## config.mk

```make
export PLATFORM = ihp-sg13g2
export DESIGN_NAME = dmem_cache_ctrl
export DESIGN_NICKNAME = d
export VERILOG_FILES = /design/src/rtl/dmem_cache_pkg.sv /design/src/rtl/dmem_cache_array.sv /design/src/rtl/dmem_cache_ctrl.sv
export SDC_FILE = /design/constraint.sdc
export NUM_CORES = 1
export LEC_CHECK = 0
export BUFFER_PORTS_ARGS = -buffer_cell sg13g2_buf_2
export CORE_MARGIN = 35
export CORE_UTILIZATION = 45
export DETAILED_ROUTE_END_ITERATION = 16
export HOLD_SLACK_MARGIN = 0.12
export SLEW_MARGIN = 25
export SYNTH_ARGS = -nofsm -noshare
export SYNTH_HDL_FRONTEND = slang
export SYNTH_SLANG_ARGS = --single-unit
```

## constraint.sdc

```tcl
create_clock -name clk -period 4.7 [get_ports clk]
set_input_delay 0.94 -clock clk [delete_from_list [all_inputs] [get_ports clk]]
set_output_delay 0.94 -clock clk [all_outputs]
set_load 0.05 [all_outputs]
```

## src/rtl/dmem_cache_pkg.sv

```systemverilog
// Shared types and constants for the direct-mapped, write-through data cache.
package dmem_cache_pkg;

  localparam int ADDR_W   = 16;
  localparam int DATA_W   = 16;
  localparam int WORD_OFF = 1;  // byte-offset bits below the line index

  localparam logic [15:0] CNT_SAT = 16'hFFFF;

  typedef enum logic [1:0] {
    IDLE    = 2'd0,
    RD_WAIT = 2'd1,
    WR_WAIT = 2'd2,
    RESP    = 2'd3
  } state_t;

  function automatic logic [15:0] sat_inc(input logic [15:0] v);
    return (v == CNT_SAT) ? v : v + 16'd1;
  endfunction

endpackage

```

## src/rtl/dmem_cache_array.sv

```systemverilog
// Valid/tag/data line storage: combinational read, synchronous write,
// synchronous invalidate-all while rst is low.
module dmem_cache_array
  import dmem_cache_pkg::*;
#(
  parameter int INDEX_BITS = 5,
  parameter int TAG_W      = ADDR_W - INDEX_BITS - WORD_OFF
) (
  input  logic                  clk,
  input  logic                  rst,
  input  logic [INDEX_BITS-1:0] rd_index,
  output logic                  rd_valid,
  output logic [TAG_W-1:0]      rd_tag,
  output logic [DATA_W-1:0]     rd_data,
  input  logic                  wr_en,
  input  logic [INDEX_BITS-1:0] wr_index,
  input  logic [TAG_W-1:0]      wr_tag,
  input  logic [DATA_W-1:0]     wr_data
);

  localparam int LINES = 2 ** INDEX_BITS;

  logic [LINES-1:0]  valid_q, valid_d;
  logic [TAG_W-1:0]  tag_q  [LINES];
  logic [TAG_W-1:0]  tag_d  [LINES];
  logic [DATA_W-1:0] data_q [LINES];
  logic [DATA_W-1:0] data_d [LINES];

  always_comb begin
    valid_d = valid_q;
    tag_d   = tag_q;
    data_d  = data_q;
    if (wr_en) begin
      valid_d[wr_index] = 1'b1;
      tag_d[wr_index]   = wr_tag;
      data_d[wr_index]  = wr_data;
    end
  end

  // Only the valid bits need clearing; tag/data are don't-care while invalid.
  always_ff @(posedge clk) begin
    if (!rst) valid_q <= '0;
    else      valid_q <= valid_d;
    tag_q  <= tag_d;
    data_q <= data_d;
  end

  assign rd_valid = valid_q[rd_index];
  assign rd_tag   = tag_q[rd_index];
  assign rd_data  = data_q[rd_index];

endmodule

```

## src/rtl/dmem_cache_ctrl.sv

```systemverilog
// Direct-mapped write-through data cache controller between the MEM stage
// and a multi-cycle backing memory; drives the pipeline data-memory stall.
//
//   state   | meaning
//   IDLE    | accept access; hits and misaligned accesses complete here
//   RD_WAIT | load miss, waiting for backing read ack
//   WR_WAIT | store, waiting for backing write ack
//   RESP    | single completion cycle after a backing access
module dmem_cache_ctrl
  import dmem_cache_pkg::*;
#(
  parameter int INDEX_BITS = 5,
  parameter int TIMEOUT    = 255
) (
  input  logic              clk,
  input  logic              rst,
  input  logic              req_en,
  input  logic              req_wr,
  input  logic [ADDR_W-1:0] req_addr,
  input  logic [DATA_W-1:0] req_wdata,
  output logic [DATA_W-1:0] rd_data,
  output logic              done,
  output logic              stall,
  output logic              hit,
  output logic              err,
  output logic              mem_req,
  output logic              mem_wr,
  output logic [ADDR_W-1:0] mem_addr,
  output logic [DATA_W-1:0] mem_wdata,
  input  logic [DATA_W-1:0] mem_rdata,
  input  logic              mem_ack,
  output logic [15:0]       hit_count,
  output logic [15:0]       miss_count
);

  localparam int TAG_W = ADDR_W - INDEX_BITS - WORD_OFF;
  localparam int TMR_W = $clog2(TIMEOUT + 1);
  localparam logic [TMR_W-1:0] TMR_LOAD = TMR_W'(TIMEOUT - 1);

  state_t                   state_q, state_d;
  logic [ADDR_W-1:WORD_OFF] addr_q, addr_d;
  logic [DATA_W-1:0]        wdata_q, wdata_d;
  logic [DATA_W-1:0]        fill_q, fill_d;
  logic [TMR_W-1:0]         tmr_q, tmr_d;
  logic                     err_q, err_d;
  logic [15:0]              hit_cnt_q, hit_cnt_d;
  logic [15:0]              miss_cnt_q, miss_cnt_d;

  logic              lk_valid;
  logic [TAG_W-1:0]  lk_tag;
  logic [DATA_W-1:0] lk_data;
  logic              lk_hit;
  logic              arr_we;
  logic [DATA_W-1:0] arr_wdata;

  dmem_cache_array #(
    .INDEX_BITS (INDEX_BITS),
    .TAG_W      (TAG_W)
  ) u_array (
    .clk      (clk),
    .rst      (rst),
    .rd_index (req_addr[INDEX_BITS:WORD_OFF]),
    .rd_valid (lk_valid),
    .rd_tag   (lk_tag),
    .rd_data  (lk_data),
    .wr_en    (arr_we),
    .wr_index (addr_q[INDEX_BITS:WORD_OFF]),
    .wr_tag   (addr_q[ADDR_W-1:INDEX_BITS+WORD_OFF]),
    .wr_data  (arr_wdata)
  );

  assign lk_hit = lk_valid && (lk_tag == req_addr[ADDR_W-1:INDEX_BITS+WORD_OFF]);

  always_comb begin
    state_d    = state_q;
    addr_d     = addr_q;
    wdata_d    = wdata_q;
    fill_d     = fill_q;
    tmr_d      = tmr_q;
    err_d      = err_q;
    hit_cnt_d  = hit_cnt_q;
    miss_cnt_d = miss_cnt_q;
    rd_data    = '0;
    done       = 1'b0;
    stall      = 1'b0;
    hit        = 1'b0;
    mem_req    = 1'b0;
    mem_wr     = 1'b0;
    mem_addr   = {addr_q, 1'b0};
    mem_wdata  = wdata_q;
    arr_we     = 1'b0;
    arr_wdata  = wdata_q;

    unique case (state_q)
      IDLE: begin
        if (req_en) begin
          if (req_addr[0]) begin
            done  = 1'b1;
            err_d = 1'b1;
          end else if (!req_wr && lk_hit) begin
            rd_data   = lk_data;
            done      = 1'b1;
            hit       = 1'b1;
            hit_cnt_d = sat_inc(hit_cnt_q);
          end else begin
            stall   = 1'b1;
            addr_d  = req_addr[ADDR_W-1:WORD_OFF];
            tmr_d   = TMR_LOAD;
            if (req_wr) begin
              wdata_d = req_wdata;
              state_d = WR_WAIT;
            end else begin
              miss_cnt_d = sat_inc(miss_cnt_q);
              state_d    = RD_WAIT;
            end
          end
        end
      end

      RD_WAIT, WR_WAIT: begin
        mem_req = 1'b1;
        mem_wr  = (state_q == WR_WAIT);
        stall   = 1'b1;
        // Ack is checked first so a last-cycle ack beats the timeout.
        if (mem_ack) begin
          arr_we    = 1'b1;
          arr_wdata = (state_q == WR_WAIT) ? wdata_q : mem_rdata;
          fill_d    = (state_q == WR_WAIT) ? '0 : mem_rdata;
          state_d   = RESP;
        end else if (tmr_q == '0) begin
          err_d   = 1'b1;
          fill_d  = '0;
          state_d = RESP;
        end else begin
          tmr_d = tmr_q - TMR_W'(1);
        end
      end

      RESP: begin
        done    = 1'b1;
        rd_data = fill_q;
        state_d = IDLE;
      end

      default: state_d = IDLE;
    endcase
  end

  always_ff @(posedge clk) begin
    if (!rst) begin
      state_q    <= IDLE;
      addr_q     <= '0;
      wdata_q    <= '0;
      fill_q     <= '0;
      tmr_q      <= '0;
      err_q      <= 1'b0;
      hit_cnt_q  <= '0;
      miss_cnt_q <= '0;
    end else begin
      state_q    <= state_d;
      addr_q     <= addr_d;
      wdata_q    <= wdata_d;
      fill_q     <= fill_d;
      tmr_q      <= tmr_d;
      err_q      <= err_d;
      hit_cnt_q  <= hit_cnt_d;
      miss_cnt_q <= miss_cnt_d;
    end
  end

  assign err        = err_q;
  assign hit_count  = hit_cnt_q;
  assign miss_count = miss_cnt_q;

endmodule

```

==> impl_results.rst, run 1 <==
.. list-table::
   :header-rows: 1

   * - Metric
     - Value
   * - Antenna violations before repair
     - 0
   * - Maximum number of pins on one net before global-route repair
     - 17
   * - Unrepaired setup endpoints after global routing
     - false
   * - Share of the cycle needed by the critical path after routing
     - 95.6%
   * - Number of clock buffers inserted by TritonCTS
     - 169
   * - Detailed-routed wire length on Metal4
     - 3.35 mm
   * - Final Non-Filler Cells
     - between 5,000 and 6,000
   * - Register area share after synthesis
     - roughly 57%
   * - Avg Cell Area, Syn
     - 21.7 µm²
   * - Worst Clk Skew
     - 24.1 ps
   * - Minimum setup slack after placement
     - 23.5 ps
   * - Placement-stage cell area
     - 89,800 µm²
   * - Sum of routed wire length over all layers
     - about 170 mm
   * - Wire length of the first global-routing pass
     - 253 mm
   * - Placeable core area
     - approximately 180,000 µm²
   * - Power per standard cell area
     - 216 nW/µm²
   * - Synth area leader
     - sg13g2_dfrbpq_1
   * - Clk buf depth
     - 4
   * - Port Buffer Count
     - roughly 140
   * - Critical path type
     - in2out
   * - Die width
     - approximately 500 µm
   * - Overflow left after global routing
     - 0
   * - Cell-by-cell listing of the critical path
     - buf_2, buf_2, buf_2, buf_1, buf_1, buf_1, buf_1, buf_1, mux4_1, mux4_1, a21oi_1, o21ai_1, buf_4
   * - Starting utilization of the core area
     - between 40% and 50%
   * - Post-synthesis sequential element count
     - 954
   * - Global-route usage over all layers
     - under 10%
   * - Area occupied by multi-input gates
     - 30,800 µm²
   * - Clock input transition at the sequential cells of the worst setup and hold paths
     - approximately 20 ps
   * - Post-route minimum period
     - 4490 ps
   * - Routed length on Metal2
     - 88.9 mm
   * - Pins over their fanout limit
     - 1
   * - Most used DFF post-synth
     - sg13g2_dfrbpq_1
   * - Least setup slack across all paths after layout
     - 206 ps
   * - DR vias
     - 30,800
   * - Total standard cell area after synthesis
     - 82,200 µm²
   * - Leak
     - 5800 nW
   * - CP dominant cell by count
     - sg13g2_buf_1
   * - Synthesis warning total
     - 1
   * - Class of the most critical hold timing path
     - reg2reg
   * - Well-Tap Cells
     - 0
   * - Height of the die
     - 497 µm
   * - Required time worst endpoint
     - around 3800 ps
   * - Metal3 Wirelength
     - 78.7 mm
   * - Stage delay of the slowest cell on the critical path
     - 300 ps
   * - Via density
     - 6.02
   * - Number of maximum-capacitance violations
     - 0
   * - Slowest stage cell on the critical path
     - sg13g2_buf_1
   * - Sequential cell area
     - 46,700 µm²
   * - Max IR drop VDD
     - 6.29 mV
   * - Count of endpoints failing hold in the final timing report
     - 0
   * - Area share of the largest cell type after synthesis
     - 56.8%
   * - Number of cells produced by synthesis
     - 3,790
   * - Critical Path End Type
     - output pin
   * - CTS tree
     - built
   * - Total buffers and inverters traversed by the critical path
     - 9
   * - Placer Congestion
     - 0.481
   * - Post-DP HPWL
     - 129 mm
   * - Run status
     - finished with violations
   * - Sink count of the clock tree
     - 954
   * - Pre-antenna DRT Iters
     - 5
   * - Number of I/O pins
     - 139
   * - Dpl cells
     - 4,940
   * - Number of global-route vias before repair
     - 32,200
   * - Critical-path maximum fanout
     - 8
   * - Number of diodes
     - 0
   * - Final cell area excluding filler cells
     - approximately 98,000 µm²
   * - Highest Clock Rate
     - 0.223 GHz
   * - Master cell of the clock root buffer
     - sg13g2_buf_16
   * - Arrival time worst endpoint
     - 3550 ps
   * - # nets final
     - between 5,000 and 6,000
   * - Growth of design area from synthesis to finish
     - 19.0%
   * - Synth top area cells
     - sg13g2_dfrbpq_1, sg13g2_mux4_1, sg13g2_mux2_1, sg13g2_a21oi_1, sg13g2_nor2_1
   * - Failing checks
     - fanout limit
   * - Setup-failing EPs final
     - 0
   * - Most frequently used cell type in the post-synthesis netlist
     - sg13g2_dfrbpq_1
   * - Family of cells with the greatest summed delay on the critical path
     - buffers and inverters
   * - Number of remaining DRC errors
     - 0
   * - Die ar.
     - 247,000 µm²
   * - H-Tree Depth
     - 5
   * - Fill cells
     - 9,392
   * - Slew HR
     - 60.6%
   * - Startpoint type of the worst setup path
     - input port
   * - Netlist cell types
     - 41
   * - Top cells by instance count after synthesis
     - sg13g2_dfrbpq_1, sg13g2_nor2_1, sg13g2_a21oi_1
   * - Iteration-0 DRC Markers
     - 1,380
   * - Average routed wire per standard cell
     - between 30 and 40 µm
   * - Fraction of layout instances using a drive strength above 1
     - 7.85%
   * - Fin. max-slew vios
     - 0
   * - Number of standard-cell rows in the floorplan
     - roughly 110
   * - Detail Route Antenna Nets
     - 0
   * - Worst Max-Slew Pin Slew
     - 987 ps
   * - Clock latency at the later pin of the worst-skew pair
     - around 420 ps
[state kept, by name (all words and copies together), names as in the netlist]
register and count:
u_array.valid_q 32, u_array.tag_q 320, u_array.data_q 512, fill_q 16
err 1, miss_count 16, mem_wdata 16, state_q 2
addr_q 15, tmr_q 8, hit_count 16
[worst reg2reg max path, delay by kind of cell (launching register included)]
family,cells,stage delay [ps]
AND/OR/NAND/NOR,6,1570
buffers and inverters,4,850
flip-flops,1,230
AO/OA/AOI/OAI,1,70
[cell usage in the layout, fill, tap and decap left out, drive strengths merged, types with 22 or more instances in the layout]
| cell type | instances |
|---|---|
| nor3 | 24 |
| a22oi | 22 |
| nand3 | 52 |
| mux2 | 431 |
| dfrbpq | 954 |
| a21oi | 492 |
| mux4 | 220 |
| and2 | 67 |
| inv | 57 |
| buf | 801 |
| nor2 | 545 |
| nor2b | 55 |
| o21ai | 159 |
| tiehi | 954 |
| nand2b | 43 |
| nand2 | 149 |
[cell families after synthesis]
family	after synthesis	share of synthesized area, %
multiplexers	651	19.7
XOR/XNOR	10	0.177
other	2	0.0177
AO/OA/AOI/OAI	683	7.65
buffers and inverters	482	5.72
flip-flops	954	56.8
AND/OR/NAND/NOR	1008	9.89
[stage by stage]
stage / hold slack (ps) / total power [W] / setup TNS, ps / utilization, %
6_report: 281 / 0.0212 / 0 / 54.1
3_5_place_dp: 276 / 0.0131 / 0 / 49.6
2_1_floorplan: 262 / 0.0128 / 0 / -
4_1_cts: 282 / 0.0212 / 0 / 54.1
5_1_grt: 292 / 0.0217 / 0 / 54.1
3_3_place_gp: 270 / 0.0131 / -6.13 / 49.6
[what timing repair did]
item                                    CTS  global route
hold endpoints to repair                  0             0
hold buffers                              0             0
pin swaps                                 0             4
setup buffers                             0             1
resized for setup                         1             8
endpoints found under the setup margin    1            16
[per-layer routing]
| metal | part of all wire [%] | GRT usage, % | vias to the layer above |
|---|---|---|---|
| Metal1 | - | - | 15900 |
| Metal2 | 52 | 20.5 | 14500 |
| Metal3 | 46 | 14.8 | 440 |
| Metal4 | 2.0 | 0.155 | 0 |
| Metal5 | 0 | 0 | - |
[worst paths after layout]
| check | start | to | slack (ps) | cells past startpoint |
|---|---|---|---|---|
| setup / recovery | req_addr[1] | rd_data[5] | 210 | 13 |
| hold / removal | u_array.data_q[250]$_DFFE_PP_ | u_array.data_q[250]$_DFFE_PP_ | 280 | 2 |
| setup reg to reg | state_q[0]$_SDFFE_PN0P_ | u_array.data_q[28]$_DFFE_PP_ | 1850 | 11 |
| hold reg to reg | u_array.data_q[250]$_DFFE_PP_ | u_array.data_q[250]$_DFFE_PP_ | 280 | 2 |
[final cells by class]
cell class                 count  share of cell area, %
multi-input combinational   2352                   31.5
tie                          955                   7.08
sequential                   954                   47.7
timing repair buffer         623                   5.14
inverter                      57                  0.334
clock buffer                 178                   8.25
[report_power, final]
| group | total (W) | switching, W | internal, W |
|---|---|---|---|
| Sequential | 0.0118 | 0.000169 | 0.0117 |
| Clock | 0.00813 | 0.00262 | 0.00551 |
| Combinational | 0.00122 | 0.000644 | 0.000573 |
No activity file was read; power rests on OpenSTA's default activity.
==> run 2, diff against run 1 <==
ABC_AREA = 1   (was unset)
==> run 2 against run 1 <==
The flow still finishes with violations (fanout limit). Hold slack improved by 4.4 ps. Sequential power increased by 13%. Sequential share of layout area decreased by 1.9 points. Global-route usage increased by 1.3 points. Combinational power increased by 130%. Largest cell class unchanged.
==> impl_results.rst, run 2 <==
.. list-table::
   :header-rows: 1

   * - Metric
     - Value
   * - Run status
     - finished with violations (unchanged)
   * - Failing checks
     - fanout limit (unchanged)
   * - Critical path type
     - in2out (unchanged)
   * - Antenna violations before repair
     - 1 (was 0)
   * - Pre-antenna DRT Iters
     - 8 (was 5)
   * - Share of the cycle needed by the critical path after routing
     - 95.1% (was 95.6%)
   * - Worst Max-Slew Pin Slew
     - 849 ps (was 987 ps)
   * - Unrepaired setup endpoints after global routing
     - false (unchanged)
   * - Post-CTS setup repair buffer count
     - 0 (unchanged)
   * - Fill cells
     - 10,500 (was 9,392)
   * - Total standard cell area after synthesis
     - 85,600 µm² (was 82,200 µm²)
   * - Post-synthesis sequential element count
     - 954 (unchanged)
   * - Arrival time worst endpoint
     - 3530 ps (was 3550 ps)
   * - Overflow left after global routing
     - 0 (unchanged)
   * - Number of global-route vias before repair
     - 40,400 (was 32,200)
   * - Top cells by instance count after synthesis
     - sg13g2_dfrbpq_1, sg13g2_a21oi_1, sg13g2_o21ai_1 (was sg13g2_dfrbpq_1, sg13g2_nor2_1, sg13g2_a21oi_1)
   * - Routed length on Metal2
     - 99.1 mm (was 88.9 mm)
   * - Wire length of the first global-routing pass
     - 301 mm (was 253 mm)
   * - Critical Path End Type
     - output pin (unchanged)
   * - CTS tree
     - built (unchanged)
   * - Clock latency at the later pin of the worst-skew pair
     - 410 ps (was 420 ps)
   * - Detail Route Antenna Nets
     - 0 (unchanged)
   * - Final hold slack
     - 285 ps (was 281 ps)
   * - Number of I/O pins
     - 139 (unchanged)
   * - Clk buf depth
     - 4 (unchanged)
   * - Most flop-heavy register
     - u_array.data_q (unchanged)
   * - Placer Congestion
     - 0.514 (was 0.481)
   * - Synth area leader
     - sg13g2_dfrbpq_1 (unchanged)
   * - Worst Hold Endpoint
     - u_array.tag_q[60]$_DFFE_PP_ (was u_array.data_q[250]$_DFFE_PP_)
   * - Critical-path maximum fanout
     - 8 (unchanged)
   * - Biggest regs
     - u_array.data_q (512), u_array.tag_q (320), u_array.valid_q (32) (unchanged)
   * - Via density
     - 5.82 (was 6.02)
   * - Required time worst endpoint
     - 3760 ps (about the same)
   * - Number of remaining DRC errors
     - 0 (unchanged)
   * - Die ar.
     - 256,000 µm² (was 247,000 µm²)
   * - Sink count of the clock tree
     - 954 (unchanged)
   * - DR vias
     - 41,100 (was 30,800)
   * - Number of diodes
     - 0 (unchanged)
   * - Avg Cell Area, Syn
     - 15.2 µm² (was 21.7 µm²)
   * - Placeable core area
     - 188,000 µm² (was 181,000 µm²)
   * - Setup tns final
     - 0 ps (unchanged)
   * - Leak
     - 5910 nW (was 5800 nW)
   * - Minimum setup slack after placement
     - 254 ps (was 23.5 ps)
   * - Hold buffer count at CTS
     - 0 (unchanged)
   * - Class of the most critical hold timing path
     - reg2reg (unchanged)
   * - Min-delay src
     - u_array.tag_q[60]$_DFFE_PP_ (was u_array.data_q[250]$_DFFE_PP_)
   * - Clock input transition at the sequential cells of the worst setup and hold paths
     - 30 ps (was 20 ps)
   * - Slew HR
     - 66.1% (was 60.6%)
   * - Number of clock buffers inserted by TritonCTS
     - 169 (unchanged)
   * - Synthesis warning total
     - 1 (unchanged)
   * - Well-Tap Cells
     - 0 (unchanged)
   * - Highest Clock Rate
     - 0.224 GHz (was 0.223 GHz)
   * - Detailed-routed wire length on Metal4
     - 7.13 mm (was 3.35 mm)
   * - H-Tree Depth
     - 5 (unchanged)
   * - Fin. max-slew vios
     - 0 (unchanged)
   * - Fraction of layout instances using a drive strength above 1
     - 5.95% (was 7.85%)
   * - Startpoint type of the worst setup path
     - input port (unchanged)
   * - Worst Clk Skew
     - 12.2 ps (was 24.1 ps)
   * - Hold Path Depth
     - 2 (unchanged)
   * - Power per standard cell area
     - 239 nW/µm² (was 216 nW/µm²)
   * - # resized after CTS
     - 0 (was 1)
   * - Maximum number of pins on one net before global-route repair
     - 17 (unchanged)
   * - Sum of routed wire length over all layers
     - 205 mm (was 171 mm)
   * - Metal3 Wirelength
     - 98.3 mm (was 78.7 mm)
   * - Register area share after synthesis
     - 54.6% (was 56.8%)
   * - Post-route minimum period
     - 4470 ps (was 4490 ps)
   * - # nets final
     - 7,105 (was 5,165)
   * - Global-route usage over all layers
     - 10.0% (was 8.72%)
   * - Number of standard-cell rows in the floorplan
     - 114 (was 112)
   * - Commonest cells after routing, fill and taps aside
     - sg13g2_dfrbpq_1, sg13g2_tiehi, sg13g2_a21oi_1 (was sg13g2_dfrbpq_1, sg13g2_tiehi, sg13g2_nor2_1)
   * - Area share of the largest cell type after synthesis
     - 54.6% (was 56.8%)
   * - R2R depth
     - 11 (unchanged)
   * - Post-DP HPWL
     - 157 mm (was 129 mm)
   * - Max IR drop VDD
     - 15.5 mV (was 6.29 mV)
   * - Iteration-0 DRC Markers
     - 2,302 (was 1,380)
   * - Register-to-register setup slack
     - 1850 ps (about the same)
   * - Average routed wire per standard cell
     - 29.0 µm (was 33.4 µm)
   * - Setup-failing EPs final
     - 0 (unchanged)
   * - Count of endpoints failing hold in the final timing report
     - 0 (unchanged)
   * - Number of maximum-capacitance violations
     - 0 (unchanged)
   * - Starting utilization of the core area
     - 45.6% (was 45.5%)
   * - Least setup slack across all paths after layout
     - 230 ps (was 206 ps)
   * - Most frequently used cell type in the post-synthesis netlist
     - sg13g2_dfrbpq_1 (unchanged)
   * - Master cell of the clock root buffer
     - sg13g2_buf_16 (unchanged)
   * - Netlist cell types
     - 36 (was 41)
   * - Height of the die
     - 506 µm (was 497 µm)
   * - Growth of design area from synthesis to finish
     - 19.0% (about the same)
   * - Die width
     - 506 µm (was 497 µm)
   * - Worst R2R End
     - u_array.tag_q[8]$_DFFE_PP_ (was u_array.data_q[28]$_DFFE_PP_)
   * - Synth top area cells
     - sg13g2_dfrbpq_1, sg13g2_a21oi_1, sg13g2_o21ai_1, sg13g2_nand2_1, sg13g2_nand3_1 (was sg13g2_dfrbpq_1, sg13g2_mux4_1, sg13g2_mux2_1, sg13g2_a21oi_1, sg13g2_nor2_1)
   * - Worst R2R Start
     - state_q[1]$_SDFFE_PN0P_ (was state_q[0]$_SDFFE_PN0P_)
   * - Port Buffer Count
     - 137 (unchanged)
   * - Number of flip-flops under the largest register name
     - 512 (unchanged)
   * - Most used DFF post-synth
     - sg13g2_dfrbpq_1 (unchanged)
   * - Pins over their fanout limit
     - 1 (unchanged)
   * - Number of cells produced by synthesis
     - 5,617 (was 3,790)
run 2: cells by family (layout without fill, tap and decap cells):
kind of cell | count (synthesis) | after routing | synth area share, %
compound gates | 1640 | 1640 | 17.4
buf+inv | 991 | 1480 | 8.97
other cells | 2 | 955 | 0.0170
simple gates | 2009 | 2009 | 18.7
flops | 954 | 954 | 54.6
xor+xnor | 21 | 21 | 0.356
run 2: how the worst max path moves through the flow:
stage                     depth (start not counted)        start  slack, ps     endpoint
after global routing                             15  req_addr[1]         10   rd_data[8]
after CTS                                        18  req_addr[3]        220  rd_data[15]
final                                            17  req_addr[3]        230   rd_data[5]
after global placement                           18  req_addr[3]        320  rd_data[15]
after detailed placement                         15  req_addr[1]        250   rd_data[8]
after floorplan                                  19  req_addr[3]       1100  rd_data[10]
run 2: worst max-delay path: stages:
cell	delay [ps]
sg13g2_buf_2	90
sg13g2_buf_8	100
sg13g2_buf_1	110
sg13g2_buf_1	180
sg13g2_buf_2	180
sg13g2_buf_1	190
sg13g2_buf_1	180
sg13g2_buf_1	200
sg13g2_buf_1	190
sg13g2_a21oi_1	100
sg13g2_o21ai_1	50
sg13g2_nand3_1	100
sg13g2_nand3_1	60
sg13g2_a21oi_1	70
sg13g2_nor2_1	310
sg13g2_o21ai_1	260
sg13g2_buf_2	200
run 2: metrics by stage:
stage	area, µm²	total power, W	utilization [%]	cells
2_1_floorplan	92500	0.0153	-	6570
3_3_place_gp	93800	0.0161	50.0	6881
3_5_place_dp	93800	0.0162	50.0	6881
4_1_cts	102000	0.0243	54.3	7059
5_1_grt	102000	0.0251	54.3	7059
6_report	102000	0.0243	54.3	7059
run 2: metal layers:
metal | global-route usage, % | part of all wire, % | vias to the layer above
Metal4 | 0.193 | 3.5 | 13
Metal2 | 22.8 | 48 | 18900
Metal5 | 0 | 0.062 | -
Metal1 | - | - | 21100
Metal3 | 17.6 | 48 | 1028
run 2: final cells by class:
type	count	area, µm²	share of cell area (%)
sequential	954	46700	45.9
multi-input combinational	3670	31200	30.6
clock buffer	178	8070	7.92
tie	955	6930	6.80
timing repair buffer	834	6400	6.28
inverter	468	2590	2.54
run 2: power by group:
part / internal, W / switching (W)
Combinational: 0.000964 / 0.00186
Clock: 0.00551 / 0.00265
Sequential: 0.0129 / 0.000484
Total: 0.0193 / 0.00499
==> run 3, diff against run 2 <==
PLACE_DENSITY = 0.74   (was unset)
==> run 3 against run 2 <==
The run still ends with fanout limit unresolved. Largest cell class unchanged. First-iteration DRC count rose by 15%. Sequential share of layout area rose by 0.073 points. Critical endpoint is now rd_data[4]. Hold slack barely moved. Via count rose by 2.4%. Utilization fell by 0.087 points. Count of clock-buffer cells in the layout did not move. Largest power group unchanged. Clock skew fell by 2.3 ps. Clock power fell by 0.6%.
==> impl_results.rst, run 3 (synthesis gave the netlist of run 2 again) <==
.. list-table::
   :header-rows: 1

   * - Metric
     - Value
   * - Run status
     - finished with violations (unchanged)
   * - Failing checks
     - fanout limit (unchanged)
   * - Placeable core area
     - 188,000 µm² (unchanged)
   * - Starting utilization of the core area
     - 45.6% (unchanged)
   * - Slew HR
     - 68.6% (was 66.1%)
   * - Iteration-0 DRC Markers
     - 2,649 (was 2,302)
   * - Share of the cycle needed by the critical path after routing
     - 94.1% (was 95.1%)
   * - Maximum number of pins on one net before global-route repair
     - 17 (unchanged)
   * - CTS tree
     - built (unchanged)
   * - Portion of total power attributed to the clock network
     - 33.4% (was 33.5%)
   * - Sink count of the clock tree
     - 954 (unchanged)
   * - Detail Route Antenna Nets
     - 0 (unchanged)
   * - Startpoint of the worst setup timing path
     - req_addr[3] (unchanged)
   * - Port Buffer Count
     - 137 (unchanged)
   * - # nets final
     - 7,083 (was 7,105)
   * - Sum of routed wire length over all layers
     - 198 mm (was 205 mm)
   * - Antenna violations before repair
     - 0 (was 1)
   * - Pins over their fanout limit
     - 1 (unchanged)
   * - Critical-path maximum fanout
     - 8 (unchanged)
   * - Unrepaired setup endpoints after global routing
     - false (unchanged)
   * - # resized after CTS
     - 0 (unchanged)
   * - Arrival time worst endpoint
     - 3480 ps (was 3530 ps)
   * - Family of cells with the greatest summed delay on the critical path
     - buffers and inverters (unchanged)
   * - Placement-stage cell area
     - 93,700 µm² (was 93,800 µm²)
   * - Post-route minimum period
     - 4420 ps (was 4470 ps)
   * - Well-Tap Cells
     - 0 (unchanged)
   * - Number of remaining DRC errors
     - 0 (unchanged)
   * - Relative contribution of sequential cells to total power
     - 54.9% (was 54.8%)
   * - Cell-by-cell listing of the critical path
     - buf_2, buf_8, buf_1, buf_1, buf_1, buf_1, buf_1, buf_1, buf_1, a21oi_1, o21ai_1, nand3_1, nand3_1, a21oi_1, nor2_1, o21ai_1, buf_2 (was buf_2, buf_8, buf_1, buf_1, buf_2, buf_1, buf_1, buf_1, buf_1, a21oi_1, o21ai_1, nand3_1, nand3_1, a21oi_1, nor2_1, o21ai_1, buf_2)
   * - Int Power
     - 0.0193 W (about the same)
   * - Number of clock buffers inserted by TritonCTS
     - 169 (unchanged)
   * - Fraction of layout instances using a drive strength above 1
     - 5.71% (was 5.95%)
   * - Number of flip-flops under the largest register name
     - 512 (unchanged)
   * - Master cell of the clock root buffer
     - sg13g2_buf_16 (unchanged)
   * - Class of the most critical hold timing path
     - reg2reg (unchanged)
   * - Min-delay src
     - u_array.tag_q[115]$_DFFE_PP_ (was u_array.tag_q[60]$_DFFE_PP_)
   * - DR vias
     - 42,000 (was 41,100)
   * - Switching share of power
     - 20.4% (was 20.5%)
   * - Clock latency at the later pin of the worst-skew pair
     - 410 ps (about the same)
   * - Power per standard cell area
     - 239 nW/µm² (about the same)
   * - Average routed wire per standard cell
     - 28.1 µm (was 29.0 µm)
   * - Slowest stage cell on the critical path
     - sg13g2_buf_1 (was sg13g2_nor2_1)
   * - Die width
     - 506 µm (unchanged)
   * - Growth of design area from synthesis to finish
     - 18.8% (was 19.0%)
   * - Worst R2R Start
     - state_q[1]$_SDFFE_PN0P_ (unchanged)
   * - Fill cells
     - 10,300 (was 10,500)
   * - Worst Max-Slew Pin Slew
     - 786 ps (was 849 ps)
   * - Overflow left after global routing
     - 0 (unchanged)
   * - Wire length of the first global-routing pass
     - 295 mm (was 301 mm)
   * - Number of standard-cell rows in the floorplan
     - 114 (unchanged)
   * - Biggest regs
     - u_array.data_q (512), u_array.tag_q (320), u_array.valid_q (32) (unchanged)
   * - Via density
     - 5.97 (was 5.82)
   * - Fin. max-slew vios
     - 0 (unchanged)
   * - Clk buf depth
     - 4 (unchanged)
   * - Worst Hold Endpoint
     - u_array.tag_q[115]$_DFFE_PP_ (was u_array.tag_q[60]$_DFFE_PP_)
   * - Register-to-register setup slack
     - 1840 ps (was 1850 ps)
   * - Worst R2R End
     - u_array.data_q[318]$_DFFE_PP_ (was u_array.tag_q[8]$_DFFE_PP_)
   * - Count of endpoints failing hold in the final timing report
     - 0 (unchanged)
   * - Critical path type
     - in2out (unchanged)
   * - Max IR drop VDD
     - 4.28 mV (was 15.5 mV)
   * - Number of diodes
     - 0 (unchanged)
   * - Final hold slack
     - 285 ps (about the same)
   * - Number of global-route vias before repair
     - 40,600 (was 40,400)
   * - Post-CTS setup repair buffer count
     - 0 (unchanged)
   * - Pre-antenna DRT Iters
     - 5 (was 8)
   * - Hold buffer count at CTS
     - 0 (unchanged)
   * - Critical Path End Type
     - output pin (unchanged)
   * - Post-DP HPWL
     - 151 mm (was 157 mm)
   * - Global-route usage over all layers
     - 9.66% (was 10.0%)
   * - Logic gate share of total power
     - 11.7% (was 11.6%)
   * - Placer Congestion
     - 0.511 (was 0.514)
   * - H-Tree Depth
     - 5 (unchanged)
   * - Least setup slack across all paths after layout
     - 277 ps (was 230 ps)
   * - Leak
     - 5950 nW (was 5910 nW)
   * - Worst Clk Skew
     - 9.90 ps (was 12.2 ps)
   * - Stage delay of the slowest cell on the critical path
     - 260 ps (was 310 ps)
   * - Required time worst endpoint
     - 3760 ps (about the same)
   * - Startpoint type of the worst setup path
     - input port (unchanged)
   * - Height of the die
     - 506 µm (unchanged)
   * - Hold Path Depth
     - 2 (unchanged)
   * - Most flop-heavy register
     - u_array.data_q (unchanged)
   * - Final cell area excluding filler cells
     - 102,000 µm² (about the same)
   * - Number of I/O pins
     - 139 (unchanged)
   * - CP dominant cell by count
     - sg13g2_buf_1 (unchanged)
   * - R2R depth
     - 10 (was 11)
   * - Highest Clock Rate
     - 0.226 GHz (was 0.224 GHz)
   * - Clock input transition at the sequential cells of the worst setup and hold paths
     - 20 ps (was 30 ps)
   * - Setup tns final
     - 0 ps (unchanged)
   * - Power dissipated by switching net loads
     - 0.00497 W (was 0.00499 W)
   * - Setup-failing EPs final
     - 0 (unchanged)
   * - Minimum setup slack after placement
     - 286 ps (was 254 ps)
   * - Commonest cells after routing, fill and taps aside
     - sg13g2_dfrbpq_1, sg13g2_tiehi, sg13g2_a21oi_1 (unchanged)
   * - Die ar.
     - 256,000 µm² (unchanged)
   * - Total buffers and inverters traversed by the critical path
     - 10 (unchanged)
   * - Number of maximum-capacitance violations
     - 0 (unchanged)
==> run 3: worst max path at each step <==
stage                       end  slack (ps)  cells after the start
floorplan           rd_data[10]        1100                     19
global placement    rd_data[12]         300                     22
detailed placement  rd_data[13]         290                     16
CTS                 rd_data[13]         270                     16
global route        rd_data[13]          10                     16
finish               rd_data[4]         280                     17
==> run 3: per-stage QoR <==
stage / power [W] / util (%) / instances
2_1_floorplan: 0.0153 / - / 6570
3_3_place_gp: 0.0161 / 49.9 / 6859
3_5_place_dp: 0.0162 / 49.9 / 6859
4_1_cts: 0.0242 / 54.2 / 7037
5_1_grt: 0.0250 / 54.2 / 7037
6_report: 0.0243 / 54.2 / 7037
==> run 3: power by group through the flow <==
stage               sequential (W)  combinational [W]  clock [W]
finish                      0.0134            0.00284    0.00811
global route                0.0134            0.00318    0.00841
CTS                         0.0133            0.00280    0.00810
detailed placement          0.0134            0.00276          0
global placement            0.0134            0.00267          0
floorplan                   0.0133            0.00200          0
==> run 3: layout make-up <==
cell class	instances	area [µm²]	area share, %
Tie cell	955	6930	6.81
Multi-Input combinational cell	3670	31200	30.7
Timing Repair Buffer	812	6240	6.13
Sequential cell	954	46700	45.9
Inverter	468	2590	2.54
Clock buffer	178	8070	7.93
==> run 3: worst reg2reg max path: cells and delay by family (launching register included) <==
family                 cells  stage delay, ps
AOI/OAI and AO/OA          1              70
buffers and inverters      3             820
and+or+nand+nor            6            1520
DFF                        1             320
==> run 3: per-layer routing <==
layer   up-vias  routed length (µm)  global-route usage, %
Metal1    21000                   -                      -
Metal4       33               11500                  0.454
Metal3     1612               90400                   16.1
Metal5        -                 300                      0
Metal2    19400               95400                   22.7
